This run uses the IHP SG13G2 PDK with a modified .lib file. The gates' delay, capacitance and power values were changed, so the results differ from those of the original IHP SG13G2. The other PDK files (.lef, .gds, wire RC) are unchanged.

==> src/rtl/traffic_light_param.sv <==
// Parametrised single-approach traffic light: green, blink-off/on pairs, yellow, red,
// plus an emergency flashing-yellow mode. Define TL_REMAIN_OUT_EN to add the remain output.
module traffic_light_param #(
    parameter int CNT_W     = 12,
    parameter int G_CYC     = 1024,
    parameter int BLINK_CYC = 128,
    parameter int BLINK_N   = 2,
    parameter int Y_CYC     = 512,
    parameter int R_CYC     = 1024
) (
    input  logic       clk,
    input  logic       rst,
    input  logic       pass,
    input  logic       flash,
    output logic       R,
    output logic       G,
    output logic       Y,
    output logic [2:0] phase
`ifdef TL_REMAIN_OUT_EN
    ,
    output logic [CNT_W-1:0] remain
`endif
);

    typedef enum logic [2:0] {
        GREEN = 3'd0,
        BOFF  = 3'd1,
        BON   = 3'd2,
        YEL   = 3'd3,
        RED   = 3'd4,
        FOFF  = 3'd5,
        FON   = 3'd6
    } state_e;

    localparam int BIDX_W = (BLINK_N < 2) ? 1 : $clog2(BLINK_N + 1);

    localparam logic [CNT_W-1:0] G_LAST = CNT_W'(G_CYC - 1);
    localparam logic [CNT_W-1:0] B_LAST = CNT_W'(BLINK_CYC - 1);
    localparam logic [CNT_W-1:0] Y_LAST = CNT_W'(Y_CYC - 1);
    localparam logic [CNT_W-1:0] R_LAST = CNT_W'(R_CYC - 1);
    // With BLINK_N == 0 this value is never reached because GREEN skips the blink pairs.
    localparam logic [BIDX_W-1:0] BIDX_LAST = BIDX_W'(BLINK_N - 1);

    state_e            state, state_nxt;
    logic [CNT_W-1:0]  cnt, cnt_nxt;
    logic [BIDX_W-1:0] bidx, bidx_nxt;
    logic [CNT_W-1:0]  last;
    logic              terminal;

    // NOTE: state registers use non-blocking assignments so every flop samples pre-edge values.
    always_ff @(posedge clk or negedge rst) begin
        if (!rst) begin
            state <= GREEN;
            cnt   <= '0;
            bidx  <= '0;
        end else begin
            state <= state_nxt;
            cnt   <= cnt_nxt;
            bidx  <= bidx_nxt;
        end
    end

    always_comb begin
        case (state)
            BOFF, BON, FOFF, FON: last = B_LAST;
            YEL:                  last = Y_LAST;
            RED:                  last = R_LAST;
            default:              last = G_LAST;
        endcase
    end

    assign terminal = (cnt == last);

    // NOTE: every output of this block gets a default first, so no path can infer a latch.
    always_comb begin
        state_nxt = state;
        cnt_nxt   = cnt + CNT_W'(1);
        bidx_nxt  = bidx;

        if (flash) begin
            if (state == FON || state == FOFF) begin
                if (terminal) begin
                    state_nxt = (state == FON) ? FOFF : FON;
                    cnt_nxt   = '0;
                end
            end else begin
                state_nxt = FON;
                cnt_nxt   = '0;
            end
        end else if (state == FON || state == FOFF) begin
            // Leaving an emergency always goes through a full red phase.
            state_nxt = RED;
            cnt_nxt   = '0;
        end else if (pass && state != GREEN) begin
            state_nxt = GREEN;
            cnt_nxt   = '0;
            bidx_nxt  = '0;
        end else if (terminal) begin
            cnt_nxt = '0;
            case (state)
                GREEN: begin
                    bidx_nxt  = '0;
                    state_nxt = (BLINK_N == 0) ? YEL : BOFF;
                end
                BOFF: state_nxt = BON;
                BON: begin
                    if (bidx == BIDX_LAST) begin
                        state_nxt = YEL;
                    end else begin
                        state_nxt = BOFF;
                        bidx_nxt  = bidx + BIDX_W'(1);
                    end
                end
                YEL: state_nxt = RED;
                RED: begin
                    state_nxt = GREEN;
                    bidx_nxt  = '0;
                end
                default: state_nxt = GREEN;
            endcase
        end
    end

    assign G     = (state == GREEN) || (state == BON);
    assign Y     = (state == YEL) || (state == FON);
    assign R     = (state == RED);
    assign phase = state;

`ifdef TL_REMAIN_OUT_EN
    assign remain = last - cnt;
`endif

endmodule

==> config.mk <==
export PLATFORM = ihp-sg13g2
export DESIGN_NAME = traffic_light_param
export DESIGN_NICKNAME = d
export VERILOG_FILES = /design/src/rtl/traffic_light_param.sv
export SDC_FILE = /design/constraint.sdc
export NUM_CORES = 1
export LEC_CHECK = 0
export ABC_AREA = 1
export BUFFER_PORTS_ARGS = -buffer_cell sg13g2_buf_2
export CORE_AREA = 18 18 81 84
export CTS_CLUSTER_DIAMETER = 80
export DETAILED_ROUTE_END_ITERATION = 16
export DIE_AREA = 0 0 99 102
export LIB_FILES = /design/modified/sg13g2_stdcell_typ_1p20V_25C.lib
export PLACE_DENSITY = 0.63
export SLEW_MARGIN = 20
export SYNTH_ARGS = -nofsm -noshare
export SYNTH_HDL_FRONTEND = slang
export SYNTH_SLANG_ARGS = --single-unit
export TNS_END_PERCENT = 100
==> constraint.sdc <==
create_clock -name clk -period 1.69 [get_ports clk]
set_input_delay 0.0845 -clock clk [delete_from_list [all_inputs] [get_ports clk]]
set_output_delay 0.0845 -clock clk [all_outputs]
set_load 0.05 [all_outputs]
==> ihp-sg13g2_excerpts/config.mk <==
# Some lines of ihp-sg13g2/config.mk
# The design's config.mk overrides what is set with ?=.
export DONT_USE_CELLS += \
sg13g2_lgcp_1 \
sg13g2_sighold \
sg13g2_slgcp_1 \
sg13g2_dfrbp_2
export CORE_MARGIN ?= 17.5
export PLACE_DENSITY ?= 0.65
export MIN_ROUTING_LAYER    ?= Metal2
export MAX_ROUTING_LAYER    ?= Metal5
==> ihp-sg13g2_excerpts/tech.lef <==
# Some lines of ihp-sg13g2/lef/sg13g2_tech.lef
LAYER Metal1
  TYPE ROUTING ;
  DIRECTION HORIZONTAL ;
  PITCH 0.42 ;
  WIDTH 0.16 ;
END Metal1
LAYER Metal2
  TYPE ROUTING ;
  DIRECTION VERTICAL ;
  PITCH 0.48 ;
  WIDTH 0.20 ;
END Metal2
LAYER Metal3
  TYPE ROUTING ;
  DIRECTION HORIZONTAL ;
  PITCH 0.42 ;
  WIDTH 0.20 ;
END Metal3
LAYER Metal4
  TYPE ROUTING ;
  DIRECTION VERTICAL ;
  PITCH 0.48 ;
  WIDTH 0.20 ;
END Metal4
LAYER Metal5
  TYPE ROUTING ;
  DIRECTION HORIZONTAL ;
  PITCH 0.42 ;
  WIDTH 0.20 ;
END Metal5
# Some lines of ihp-sg13g2/lef/sg13g2_stdcell.lef
SITE CoreSite
  CLASS CORE ;
  SIZE 0.48 BY 3.78 ;
END CoreSite
==> ihp-sg13g2_excerpts/setRC.tcl <==
# Some lines of ihp-sg13g2/setRC.tcl
# kohm/um and pF/um, for estimates until the routed wires are extracted.
set_layer_rc -layer Metal2 -resistance 2.53519E-03 -capacitance 1.69121E-04
set_layer_rc -layer Metal3 -resistance 1.54329E-03 -capacitance 1.82832E-04
set_layer_rc -layer Metal4 -resistance 6.31424E-04 -capacitance 1.66454E-04
set_layer_rc -layer Metal5 -resistance 6.84051E-04 -capacitance 8.57431E-05
set_wire_rc -signal -resistance 2.07259E-03 -capacitance 1.73072E-04
set_wire_rc -clock -resistance 2.48603E-03 -capacitance 1.44812E-04
==> ihp-sg13g2_excerpts/modified/cells.lib <==
/* Modified .lib (not the original IHP SG13G2 values) */
/* An excerpt, not the whole library; the values are the modified ones that the flow read. Cells:
   for some kinds of gate, the type with the most instances after synthesis of run 1. Some cells of
   the worst setup path after synthesis of run 1 are included. Some of that path's arcs have their
   delay table, with only the index points near the path's slews and loads. Where several tables fit
   an arc's edges, the slowest sets its delay; tables that set no delay on this path are left out.
   The other tables are samples, cut to their first index points. Everything else is left out. */
/* /design/modified/sg13g2_stdcell_typ_1p20V_25C.lib (modified) */
library (sg13g2_stdcell_typ_1p20V_25C) {
  delay_model : table_lookup;
  capacitive_load_unit (1,pf);
  leakage_power_unit : "1pW";
  time_unit : "1ns";
  voltage_unit : "1V";
  nom_voltage : 1.2;
  power_lut_template (POWER_7x7ds1) {
    variable_1 : input_transition_time;
    variable_2 : total_output_net_capacitance;
  }
  lu_table_template (TIMING_DELAY_7x7ds1) {
    variable_1 : input_net_transition;
    variable_2 : total_output_net_capacitance;
  }
  power_lut_template (passive_POWER_7x1ds1) {
    variable_1 : input_transition_time;
  }
  cell (sg13g2_a21oi_1) {
    area : 9.072;
    cell_leakage_power : 106.464;
    pin (Y) {
      direction : "output";
      function : "!((A1*A2)+B1)";
    }
    pin (A1) {
      direction : "input";
      capacitance : 0.00352629;
      rise_capacitance : 0.00349353;
      fall_capacitance : 0.00355905;
    }
    pin (A2) {
      direction : "input";
      capacitance : 0.0035679;
      rise_capacitance : 0.00362211;
      fall_capacitance : 0.0035137;
    }
    pin (B1) {
      direction : "input";
      capacitance : 0.0033676;
      rise_capacitance : 0.0034501;
      fall_capacitance : 0.00328511;
    }
  }
  cell (sg13g2_a22oi_1) {
    area : 10.8486;
    pin (Y) {
      direction : "output";
      function : "!((A1*A2)+(B1*B2))";
      timing () {
        related_pin : "B1";
        timing_sense : negative_unate;
        timing_type : combinational;
        when : "(A1 * !A2)";
        cell_fall (TIMING_DELAY_7x7ds1) {
          index_1 ("0.3294, 0.6408, 1.263");
          index_2 ("0.001, 0.0234, 0.039");
          values ( \
            "0.128461, 0.318912, 0.414699", \
            "0.162771, 0.420423, 0.53828", \
            "0.207734, 0.570748, 0.724927" \
          );
        }
      }
    }
    pin (A1) {
      direction : "input";
      capacitance : 0.00363122;
      rise_capacitance : 0.00360427;
      fall_capacitance : 0.00365818;
    }
    pin (A2) {
      direction : "input";
      capacitance : 0.00362196;
      rise_capacitance : 0.00368206;
      fall_capacitance : 0.00356187;
    }
    pin (B1) {
      direction : "input";
      capacitance : 0.00355431;
      rise_capacitance : 0.00371481;
      fall_capacitance : 0.00339382;
    }
    pin (B2) {
      direction : "input";
      capacitance : 0.00352801;
      rise_capacitance : 0.00360218;
      fall_capacitance : 0.00345384;
    }
  }
  cell (sg13g2_buf_2) {
    area : 9.072;
    cell_leakage_power : 219.669;
    pin (X) {
      direction : "output";
      function : "A";
      timing () {
        related_pin : "A";
        timing_sense : positive_unate;
        timing_type : combinational;
        cell_rise (TIMING_DELAY_7x7ds1) {
          index_1 ("0.0186, 0.0966, 0.174");
          index_2 ("0.001, 0.0468");
          values ( \
            "0.0695247, 0.15649", \
            "0.11595, 0.204257", \
            "0.145989, 0.236132" \
          );
        }
      }
    }
    pin (A) {
      direction : "input";
      capacitance : 0.00235733;
      rise_capacitance : 0.0023967;
      fall_capacitance : 0.00231797;
    }
  }
  cell (sg13g2_dfrbpq_1) {
    area : 48.9888;
    cell_leakage_power : 301.204;
    pin (Q) {
      direction : "output";
      function : "IQ";
      timing () {
        related_pin : "CLK";
        timing_sense : non_unate;
        timing_type : rising_edge;
        cell_fall (TIMING_DELAY_7x7ds1) {
          index_1 ("0.0186, 0.0966");
          index_2 ("0.0648, 0.108");
          values ( \
            "0.412177, 0.543141", \
            "0.46402, 0.594777" \
          );
        }
      }
    }
    pin (CLK) {
      direction : "input";
      capacitance : 0.00279738;
      rise_capacitance : 0.00299904;
      fall_capacitance : 0.0025621;
      internal_power () {
        rise_power (passive_POWER_7x1ds1) {
          index_1 ("0.0186, 0.0966, 0.174");
          values ( \
            "0.00695948, 0.00671611, 0.00673275" \
          );
        }
      }
    }
    pin (D) {
      direction : "input";
      capacitance : 0.00143382;
      rise_capacitance : 0.00142363;
      fall_capacitance : 0.00144402;
    }
    pin (RESET_B) {
      direction : "input";
      capacitance : 0.00513753;
      rise_capacitance : 0.00514756;
      fall_capacitance : 0.00512916;
    }
    ff (IQ,IQN) {
      clear : "RESET_B'";
      clocked_on : "CLK";
      next_state : "D";
    }
  }
  cell (sg13g2_inv_1) {
    area : 5.4432;
    cell_leakage_power : 52.2927;
    pin (Y) {
      direction : "output";
      function : "!(A)";
      timing () {
        related_pin : "A";
        timing_sense : negative_unate;
        timing_type : combinational;
        cell_rise (TIMING_DELAY_7x7ds1) {
          index_1 ("0.0186, 0.0966");
          index_2 ("0.001, 0.0234");
          values ( \
            "0.020976, 0.0865948", \
            "0.0406301, 0.129927" \
          );
        }
      }
      internal_power () {
        related_pin : "A";
        rise_power (POWER_7x7ds1) {
          index_1 ("0.0186, 0.0966, 0.174");
          index_2 ("0.001, 0.0234, 0.039");
          values ( \
            "0.00136653, 0.00175728, 0.0017519", \
            "0.00136613, 0.00153977, 0.00160876", \
            "0.00153126, 0.00148964, 0.00153131" \
          );
        }
      }
    }
    pin (A) {
      direction : "input";
      capacitance : 0.00263805;
      rise_capacitance : 0.00268566;
      fall_capacitance : 0.00259045;
    }
  }
  cell (sg13g2_nand2_2) {
    area : 10.8864;
    cell_leakage_power : 134.9;
    pin (Y) {
      direction : "output";
      function : "!(A*B)";
      timing () {
        related_pin : "A";
        timing_sense : negative_unate;
        timing_type : combinational;
        cell_rise (TIMING_DELAY_7x7ds1) {
          index_1 ("0.0186, 0.0966, 0.174");
          index_2 ("0.001, 0.0468");
          values ( \
            "0.0351651, 0.149112", \
            "0.0670317, 0.222485", \
            "0.0824289, 0.280296" \
          );
        }
      }
    }
    pin (A) {
      direction : "input";
      capacitance : 0.00626261;
      rise_capacitance : 0.00636633;
      fall_capacitance : 0.00615891;
    }
    pin (B) {
      direction : "input";
      capacitance : 0.00639871;
      rise_capacitance : 0.00666659;
      fall_capacitance : 0.00613082;
    }
  }
  cell (sg13g2_nor2_1) {
    area : 7.2576;
    cell_leakage_power : 56.388;
    pin (Y) {
      direction : "output";
      function : "!(A+B)";
      timing () {
        related_pin : "A";
        timing_sense : negative_unate;
        timing_type : combinational;
        cell_fall (TIMING_DELAY_7x7ds1) {
          index_1 ("0.0966, 0.174");
          index_2 ("0.001, 0.0234, 0.039");
          values ( \
            "0.056066, 0.134339, 0.174862", \
            "0.0724991, 0.172923, 0.220236" \
          );
        }
      }
      timing () {
        related_pin : "B";
        timing_sense : negative_unate;
        timing_type : combinational;
        cell_rise (TIMING_DELAY_7x7ds1) {
          index_1 ("0.174, 0.3294, 0.6408");
          index_2 ("0.0234, 0.039, 0.0648");
          values ( \
            "0.257729, 0.357443, 0.519532", \
            "0.321404, 0.431426, 0.598672", \
            "0.417098, 0.553083, 0.743851" \
          );
        }
      }
      internal_power () {
        related_pin : "B";
        rise_power (POWER_7x7ds1) {
          index_1 ("0.0186, 0.0966, 0.174");
          index_2 ("0.001, 0.0234, 0.039");
          values ( \
            "0.00109499, 0.00129979, 0.00130102", \
            "0.00105409, 0.00117563, 0.00119304", \
            "0.00112963, 0.00116478, 0.00117412" \
          );
        }
      }
    }
    pin (A) {
      direction : "input";
      capacitance : 0.00349678;
      rise_capacitance : 0.00346401;
      fall_capacitance : 0.00352956;
    }
    pin (B) {
      direction : "input";
      capacitance : 0.00335692;
      rise_capacitance : 0.00344169;
      fall_capacitance : 0.00327214;
    }
  }
  cell (sg13g2_nor3_1) {
    area : 9.072;
    pin (Y) {
      direction : "output";
      function : "!(A+B+C)";
      timing () {
        related_pin : "C";
        timing_sense : negative_unate;
        timing_type : combinational;
        cell_rise (TIMING_DELAY_7x7ds1) {
          index_1 ("0.0186, 0.0966");
          index_2 ("0.001, 0.0234");
          values ( \
            "0.0599173, 0.278934", \
            "0.0871215, 0.310999" \
          );
        }
      }
    }
    pin (A) {
      direction : "input";
      capacitance : 0.00346263;
      rise_capacitance : 0.00341565;
      fall_capacitance : 0.00350959;
    }
    pin (B) {
      direction : "input";
      capacitance : 0.0034756;
      rise_capacitance : 0.00346455;
      fall_capacitance : 0.00348666;
    }
    pin (C) {
      direction : "input";
      capacitance : 0.00333357;
      rise_capacitance : 0.00342261;
      fall_capacitance : 0.00324454;
    }
  }
}
Results with the modified .lib:
# Use of the excerpt's cells after synthesis of run 1
# synth_cell_usage
cell_type	count	total_area_um2
nor2_1	33	239.5
inv_1	27	147.0
nor3_1	22	199.6
dfrbpq_1	17	832.8
a21oi_1	5	45.4
a22oi_1	4	43.4
nand2_2	2	21.8
buf_2	1	9.1
other types (10)	28	312.1
all cells	139	1850.5

# Worst setup path after synthesis of run 1, arc by arc
# Ideal clock, no wire load.
# synth_path_start
path_kind	register to register
launch_clk_at_ns	0.0000
# synth_path_arcs
cell_type	arc	edges	in_slew_ns	load_pF	cell_delay_ns	out_arrival_ns
dfrbpq_1	CLK to Q	rise to fall	0.0000	0.0732	0.4252	0.4252
nor2_1	B to Y	fall to rise	0.3110	0.0537	0.5177	0.9429
a22oi_1	B1 to Y	rise to fall	0.5144	0.0067	0.2075	1.1504
nor3_2	A to Y	fall to rise	0.1668	0.0034	0.1306	1.2809
nor2b_1	A to Y	rise to fall	0.0747	0.0128	0.0806	1.3615
nor3_1	C to Y	fall to rise	0.0610	0.0035	0.0991	1.4606
nor2_1	A to Y	rise to fall	0.0971	0.0014	0.0577	1.5183
# synth_path_end
arrival_time_ns	1.5183
t_required_ns	1.5217
slack_ns	0.0034

Results with the modified .lib:
==> summary.md, run 1 <==
| Metric | Value |
|---|---|
| Multiplexer share of the synthesized area | 0% |
| Via density | 5.620 |
| Max-fanout violation count | 0 |
| Clock latency on the worst-skew pair | 0.24 ns |
| Critical Path Most Common Cell | nor3_2 |
| Die width | just under 100 µm |
| FP Rows | 17 |
| Status | finished, final reports clean |
| Port buffer count | 9 |
| RSZ-0062 raised after global routing | false |
| Full die area | 10,100 µm² |
| Reg2reg end | bidx[1] |
| Final Wtd Congestion | 0.4928 |
| DIE HEIGHT | approximately 100 µm |
| Filler cell count in the final layout | 239 |
| DRC Markers | 0 |
| Compound-gate portion of the synthesized area | approximately 6.4% |
| Pin count of the biggest net entering global routing | 9 |
| GRT Total Usage | 4.965% |
| Simple-Gate Fraction of Synth Area | 38.04% |
| DP HPWL | between 2 and 2.5 mm |
| Clk sinks | 17 |
| Fin. Hold Viols | 0 |
| Metal4 wire length | 122 µm |
| # nets final | around 170 |
| CTS tree | done |
| Reg2Reg Setup Slack | 0.15 ns |
| Wire per inst | slightly below 20 µm |
| Taps Inserted | 0 |
| Most frequent cells in the layout | 33 x nor2_1, 30 x inv_1, 21 x nor3_1 |
| Clock skew | between 0.008 and 0.009 ns |
| Setup_tns | 0 ns |
| Metal3 routed WL | 1.276 mm |
| Largest family of logic cells by synthesized area | simple AND/OR/NAND/NOR gates |
| Cts hold-fix bufs | 0 |
| Yosys warning total | 1 |
| Pins Over Slew Limit | 0 |
| H-tree depth | 2 |
| Finished layout cell area | 2054 µm² |
| Post-synthesis sequential area ratio | 45.00% |
| FF+latch area | about 840 µm² |
| Crit path largest cell delay | 0.31 ns |
| Final ANT Viol Nets | 0 |
| Share of layout cells above drive strength 1 | between 20% and 30% |
| Clock-pin slew on the worst setup and hold paths | 0.08 ns |
| CP max stage cell | dfrbpq_1 |
| Part of the cycle the worst path needs | between 90% and 100% |
| Final setup vio count | 0 |
| Syn Inst Count | 139 |
| Area of the core | 4010 µm² |
| Critical path class | flop to flop |
| Worst-Margin Slew | 0.2895 ns |
| Metal2 Wirelength | between 1.5 and 2 mm |
| Worst EP arrival | 1.64 ns |
| Nature of the critical path endpoint | flop |
| Multi-input logic area | 829.2 µm² |
| Dpl cell area | 1967 µm² |
| Syn-to-layout area delta | 10.98% |
| Syn_nets | roughly 140 |
| P per Cell Area | 545.1 nW/µm² |
| Mapped cell area | 1851 µm² |
| Worst slew margin | 88.45% |
| Worst Hold Class | primary input to async pin |
| Cell variety after synth | 18 |
| Buf+Inv Stages, Crit Path | 2 |
| First-pass GRT wire length | 5.414 mm |
| Cts bufs inserted | 5 |
| N_diodes | 0 |
| Crit path time final | around 1.5 ns |
| Setup crit start kind | flop |
| Max_cap viols | 0 |
| Total chip power | 1.120 mW |
| Vias in the first global route | 934 |
| CP top delay family | simple AND/OR/NAND/NOR gates |
| Max Clk Rate | 0.6474 GHz |
| CP Max Fanout | 4 |
| Worst Reg-to-Reg Cells | 9 |
| XOR/XNOR Fraction of Synth Area | 0% |
| WHS | 0.1197 ns |
| Initial DRT Pass Iterations | 4 |
| GRT overflow | 0 |
| DR vias | between 900 and 1k |
| Peak VDD IR | 7.582 mV |
| Root buffer cell | buf_2 |
| Reg-to-reg startpoint | cnt[0] |
| Leak pwr | 101.3 nW |
| Seq cells post-synth | 17 |
| Top sig layer | Metal4 |
| Syn_area_per_cell | 13.31 µm² |
| Drt total wl | 3.206 mm |
| Initial Util | 46.15% |
| I/O pins | 10 |
| CP required | 1.79 ns |
| Commonest non-fill, non-tap cell in the layout | nor2_1 |
| Initial antenna violation count | 0 |
| Max clock buf depth | 2 |
| Crit-path cells | nand2_2 > nor4_2 > inv_1 > nor3_2 > inv_2 > nor3_2 > nor2b_1 > nor3_1 > nor2_1 |
| DRT iter0 DRCs | 68 |
-- how the worst max path moves through the flow --
stage / end / start / slack (ns) / cells after the start
floorplan: bidx[0] / phase[2] / 0.003 / 6
CTS: bidx[1] / phase[0] / 0.01 / 11
global route: cnt[10] / phase[0] / 0.003 / 8
global placement: bidx[0] / phase[0] / 0.09 / 11
finish: bidx[1] / cnt[0] / 0.15 / 9
detailed placement: bidx[1] / phase[0] / 0.03 / 11
-- what timing repair did --
action	CTS	global route
endpoints found under the setup margin	0	10
gates resized for setup	0	3
setup buffers	0	2
-- state kept, by name, summed over array words and instances, names as in the netlist --
register and cells:
cnt 12, phase 3, bidx 2
-- cell families after synthesis --
logic type | after synthesis
simple gates | 78
buf+inv | 33
flops | 17
compound gates | 11
-- metal layers --
metal   vias up  GRT usage, %
Metal1      498             -
Metal2      393         13.16
Metal5        -             0
Metal3       25         7.246
Metal4        0       0.04701
-- stage by stage --
step / instances / utilization, % / setup slack [ns]
3_5_place_dp: 153 / 49.05 / 0.02685
5_1_grt: 163 / 51.22 / 0.003223
4_1_cts: 161 / 50.59 / 0.01285
3_3_place_gp: 153 / 49.05 / 0.09012
2_1_floorplan: 139 / - / 0.003395
6_report: 163 / 51.22 / 0.1455
-- cell usage after synthesis (all sizes together) --
cell / count / area share (%)
buf: 1 / 0.49
a22oi: 4 / 2.3
nand2: 3 / 1.6
a21oi: 7 / 4.0
nor4: 2 / 1.8
nor2b: 10 / 5.1
dfrbpq: 17 / 45
inv: 32 / 10
nor3: 26 / 14
nor2: 37 / 15
-- final cells by class --
type,count,share of cell area [%]
clock inverters,3,0.7951
clock buffers,5,2.208
multi-input cells,89,40.37
repair buffers,17,6.802
flip-flops and latches,17,40.72
inverters,32,9.099
-- power by group --
| group | switching, mW | internal (mW) |
|---|---|---|
| Sequential | 0.0539 | 0.409 |
| Clock | 0.0986 | 0.0505 |
| Combinational | 0.393 | 0.115 |
| Total | 0.546 | 0.574 |
(Power assumes the default switching activity.)
==> inputs of run 2 (changes only) <==
CTS_BUF_LIST = sg13g2_buf_8 sg13g2_buf_16   (was default)
Results with the modified .lib:
==> run 2 against run 1 <==
Compared with the run above: global-route usage barely moved; critical path depth up 1; count of clock-buffer cells in the layout stayed put; die area is the same; first-iteration DRC count up 1.5%; maximum frequency up 0.67%.
==> summary.md, run 2 (synthesis gave the netlist of run 1 again) <==
| Metric | Value |
|---|---|
| Root buffer cell | buf_8 |
| Setup crit start kind | flop |
| Drt total wl | ~3.2 mm |
| FP Rows | 17 |
| Vias in the first global route | 930 |
| Taps Inserted | 0 |
| Wire per inst | 19.74 µm |
| CP required | 1.70 ns |
| Reg2reg end | bidx[1] |
| Most flop-heavy register | cnt |
| DRT iter0 DRCs | 69 |
| Setup_tns | 0 ns |
| # nets final | 164 |
| Worst-Margin Slew | 0.2905 ns |
| Initial DRT Pass Iterations | 4 |
| Initial Util | between 40% and 50% |
| Port buffer count | 9 |
| Cts bufs inserted | 5 |
| Worst Hold Class | primary input to async pin |
| Crit path time final | around 1.5 ns |
| First-pass GRT wire length | 5.436 mm |
| Area of the core | ~4000 µm² |
| Worst Reg-to-Reg Cells | 10 |
| Crit path largest cell delay | 0.34 ns |
| CTS tree | done |
| DR vias | 917 |
| Syn-to-layout area delta | 14.02% |
| Total chip power | 1.265 mW |
| Reg2Reg Setup Slack | 0.16 ns |
| Via density | 5.696 |
| P per Cell Area | around 600 nW/µm² |
| Clock latency on the worst-skew pair | 0.18 ns |
| Final ANT Viol Nets | 0 |
| Reg-to-reg startpoint | phase[1] |
| Share of layout cells above drive strength 1 | 21.74% |
| GRT overflow | 0 |
| H-tree depth | 2 |
| Final setup vio count | 0 |
| Clock-pin slew on the worst setup and hold paths | 0.03 ns |
| Clock skew | 0.001745 ns |
| Commonest non-fill, non-tap cell in the layout | nor2_1 |
| DP HPWL | 2.445 mm |
| RSZ-0062 raised after global routing | false |
| Pin count of the biggest net entering global routing | 9 |
| N_diodes | 0 |
| Crit-path cells | inv_2 > nor2_1 > nor2_2 > nor2b_1 > nor3_2 > inv_1 > nor3_2 > nor2b_1 > nor3_1 > nor2_1 |
| Max_cap viols | 0 |
| Full die area | 10,100 µm² |
| Nature of the critical path endpoint | flop |
| Worst slew margin | 88.42% |
| Most frequent cells in the layout | 33 x nor2_1, 30 x inv_1, 21 x nor3_1 |
| Final Wtd Congestion | 0.4928 |
| Cts hold-fix bufs | 0 |
| Critical path class | flop to flop |
| Die width | 99 µm |
| CP max stage cell | dfrbpq_1 |
| Clk sinks | 17 |
| Part of the cycle the worst path needs | 90.79% |
| Peak VDD IR | approximately 7.5 mV |
| Max Clk Rate | about 0.65 GHz |
| Worst EP arrival | 1.55 ns |
| I/O pins | 10 |
| Max-fanout violation count | 0 |
| WHS | 0.1930 ns |
| Initial antenna violation count | 0 |
| CP Max Fanout | 6 |
| GRT Total Usage | 5.006% |
| Status | finished, final reports clean |
| DRC Markers | 0 |
| Fin. Hold Viols | 0 |
| Max clock buf depth | 2 |
| DIE HEIGHT | just over 100 µm |
| Leak pwr | 101.2 nW |
| Max reg flops | 12 |
| Pins Over Slew Limit | 0 |
| Filler cell count in the final layout | 235 |
run 2: cell types whose count changed in the layout (fill, tap and decap cells not counted), sizes merged:
cell / change
buf: -2
run 2: critical path: cells and delay by family (launching register included):
kind          cells  cell delay [ns]
buf+inv           2             0.17
flops             1             0.34
simple gates      8             0.86
run 2: final cells by class:
| type | count | area (µm²) | share of cell area [%] |
|---|---|---|---|
| clock buffers | 5 | 117.9 | 5.589 |
| clock inverters | 3 | 16.33 | 0.7739 |
| inverters | 32 | 186.9 | 8.856 |
| multi-input cells | 89 | 829.2 | 39.29 |
| repair buffers | 15 | 125.2 | 5.933 |
| flip-flops and latches | 17 | 834.6 | 39.55 |
run 2: per-stage QoR:
step	util (%)	cell area, µm²	cells	setup WS [ns]
after CTS	52.40	2101	161	0.02922
after floorplan	-	1851	139	0.003395
after detailed placement	49.05	1967	153	0.02685
after global placement	49.05	1967	153	0.09012
after global routing	52.62	2110	161	0.002960
final	52.62	2110	161	0.1557
run 2: worst max-delay path by stage:
stage,endpoint,cells past startpoint,startpoint,slack (ns)
detailed placement,bidx[1],11,phase[0],0.03
floorplan,bidx[0],6,phase[2],0.003
global route,cnt[10],8,phase[1],0.003
CTS,bidx[1],11,phase[0],0.03
finish,bidx[1],10,phase[1],0.16
global placement,bidx[0],11,phase[0],0.09
run 2: per-layer routing:
layer | wire, µm | vias up | track usage (%) | share of wire (%)
Metal5 | 0 | - | 0 | 0
Metal4 | 110 | 0 | 0 | 3.5
Metal3 | 1300 | 29 | 7.655 | 41
Metal2 | 1767 | 395 | 12.88 | 56
Metal1 | - | 493 | - | -
run 2: report_power, final:
| group | switching, mW | internal [mW] | total (mW) |
|---|---|---|---|
| logic | 0.392 | 0.114 | 0.506 |
| registers | 0.0539 | 0.411 | 0.465 |
| clock network | 0.119 | 0.174 | 0.294 |
run 2: timing repair:
item | CTS | global route
resized for setup | 0 | 2
setup buffers | 0 | 0
setup endpoints to repair | 0 | 8
==> inputs of run 3 (changes only) <==
clock period = 1.7 ns   (was 1.69 ns; I/O delays follow)
Results with the modified .lib:
==> run 3 against run 2 <==
Compared with the run above: first-iteration DRC count is 26% lower; clock power hardly changed; power is 0.37% lower; hold slack worse by 0.0079 ns; utilization is 0.14 points lower; critical path depth stayed put; maximum frequency is 0.11% lower; largest power group unchanged; sequential share of layout area is 0.19 points higher; clock skew is 0.0030 ns higher; wire length is 1.8% lower; final cell count is 0.62% lower.
==> summary.md, run 3 (synthesis gave the netlist of run 1 again) <==
| Metric | Value |
|---|---|
| Status | finished, final reports clean |
| Worst EP arrival | 1.54 ns |
| Commonest non-fill, non-tap cell in the layout | nor2_1 |
| First-pass GRT wire length | 5.277 mm |
| DRT iter0 DRCs | 51 |
| Die width | ~100 µm |
| Pre-CTS WS | between 0.08 and 0.09 ns |
| DRC Markers | 0 |
| Initial Util | 46.15% |
| Metal3 routed WL | about 1.3 mm |
| Initial DRT Pass Iterations | 4 |
| Reg2Reg Setup Slack | 0.16 ns |
| Wire per inst | around 20 µm |
| Peak VDD IR | 3.848 mV |
| CTS resizes | 0 |
| Clock latency on the worst-skew pair | 0.18 ns |
| Syn-to-layout area delta | 13.73% |
| I/O pins | 10 |
| DR vias | 936 |
| GRT overflow | 0 |
| Most frequent cells in the layout | 33 x nor2_1, 30 x inv_1, 21 x nor3_1 |
| Max-fanout violation count | 0 |
| Drt total wl | around 3.1 mm |
| Final Wtd Congestion | slightly below 0.5 |
| Root buffer cell | buf_8 |
| CP Max Fanout | 4 |
| Max clock buf depth | 2 |
| Dpl cell area | 1960 µm² |
| Pins Over Slew Limit | 0 |
| # nets final | approximately 160 |
| GRT Total Usage | 4.954% |
| Clock-pin slew on the worst setup and hold paths | 0.03 ns |
| DP HPWL | 2.372 mm |
| Share of layout cells above drive strength 1 | 22.50% |
| Max Clk Rate | 0.6510 GHz |
| Worst-Margin Slew | around 0.26 ns |
| Pin count of the biggest net entering global routing | 9 |
| Final ANT Viol Nets | 0 |
| WHS | 0.1851 ns |
| Critical path class | flop to flop |
| Leak pwr | 101.7 nW |
| Setup_tns | 0 ns |
| Cts bufs inserted | 5 |
| Final setup vio count | 0 |
| Initial antenna violation count | 0 |
| Finished layout cell area | about 2100 µm² |
| Metal2 Wirelength | 1.724 mm |
| DIE HEIGHT | 102 µm |
| Full die area | 10,100 µm² |
| Clk sinks | 17 |
| P per Cell Area | about 600 nW/µm² |
| Crit path time final | 1.536 ns |
| Max_cap viols | 0 |
| Final worst slack | 0.1640 ns |
| Port buffer count | 9 |
| Fin. Hold Viols | 0 |
| Cts hold-fix bufs | 0 |
| CTS tree | done |
| Setup crit start kind | flop |
| Worst Hold Class | primary input to async pin |
| Nature of the critical path endpoint | flop |
| H-tree depth | 2 |
| Part of the cycle the worst path needs | 90.36% |
| N_diodes | 0 |
| Clock skew | between 0.004 and 0.005 ns |
| Area of the core | about 4000 µm² |
| Via density | 5.850 |
| Metal4 wire length | 124 µm |
| Postcts setup bufs | 0 |
| Taps Inserted | 0 |
| CP required | about 1.7 ns |
| Worst slew margin | 89.64% |
| Fin util | 52.49% |
| Vias in the first global route | 907 |
| FP Rows | 17 |
| Max reg flops | 12 |
| RSZ-0062 raised after global routing | false |
| Most flop-heavy register | cnt |
## run 3: changes by cell type in the layout (fill, tap and decap cells not counted), sizes merged
cell and change:
buf -1
## run 3: worst paths after layout
| check | start | endpoint | depth (start not counted) |
|---|---|---|---|
| setup reg to reg | cnt[0] | bidx[1] | 10 |
| hold reg to reg | cnt[0] | cnt[0] | 1 |
| max in group asynchronous | rst | cnt[5] | 2 |
| setup / recovery | cnt[0] | bidx[1] | 10 |
| hold / removal | rst | phase[2] | 1 |
| min in group clk | pass | phase[2] | 4 |
## run 3: through the flow
step	instances	power, mW
after floorplan	139	0.8263
after global placement	152	0.9543
after detailed placement	152	0.9619
after CTS	160	1.260
after global routing	160	1.349
final	160	1.261
## run 3: where the power goes
part,switching [mW],internal [mW]
registers,0.0619,0.411
logic,0.383,0.111
clock network,0.120,0.173
total,0.565,0.695
## run 3: cell type report
cell class              instances  area [µm²]
fillers                       236        1905
flip-flops and latches         17       836.4
multi-input cells              89       829.2
inverters                      32       186.9
clock buffers                   5       117.9
repair buffers                 14       117.9
clock inverters                 3       16.33
## run 3: worst max-delay path: stages (launching register included)
cell and delay, ns:
dfrbpq_1 0.28, nand2_2 0.13, nor4_2 0.23, inv_1 0.10, nor3_2 0.18, inv_2 0.08
nor3_2 0.08, nor2b_1 0.09, nor2b_2 0.08, nor2b_1 0.05, nor2_1 0.07
## run 3: metal layers
layer | vias up | GRT usage, % | share of wire, %
Metal3 | 26 | 6.875 | 41
Metal4 | 0 | 0.1881 | 4.0
Metal2 | 421 | 13.45 | 55
Metal5 | - | 0 | 0
Metal1 | 489 | - | -
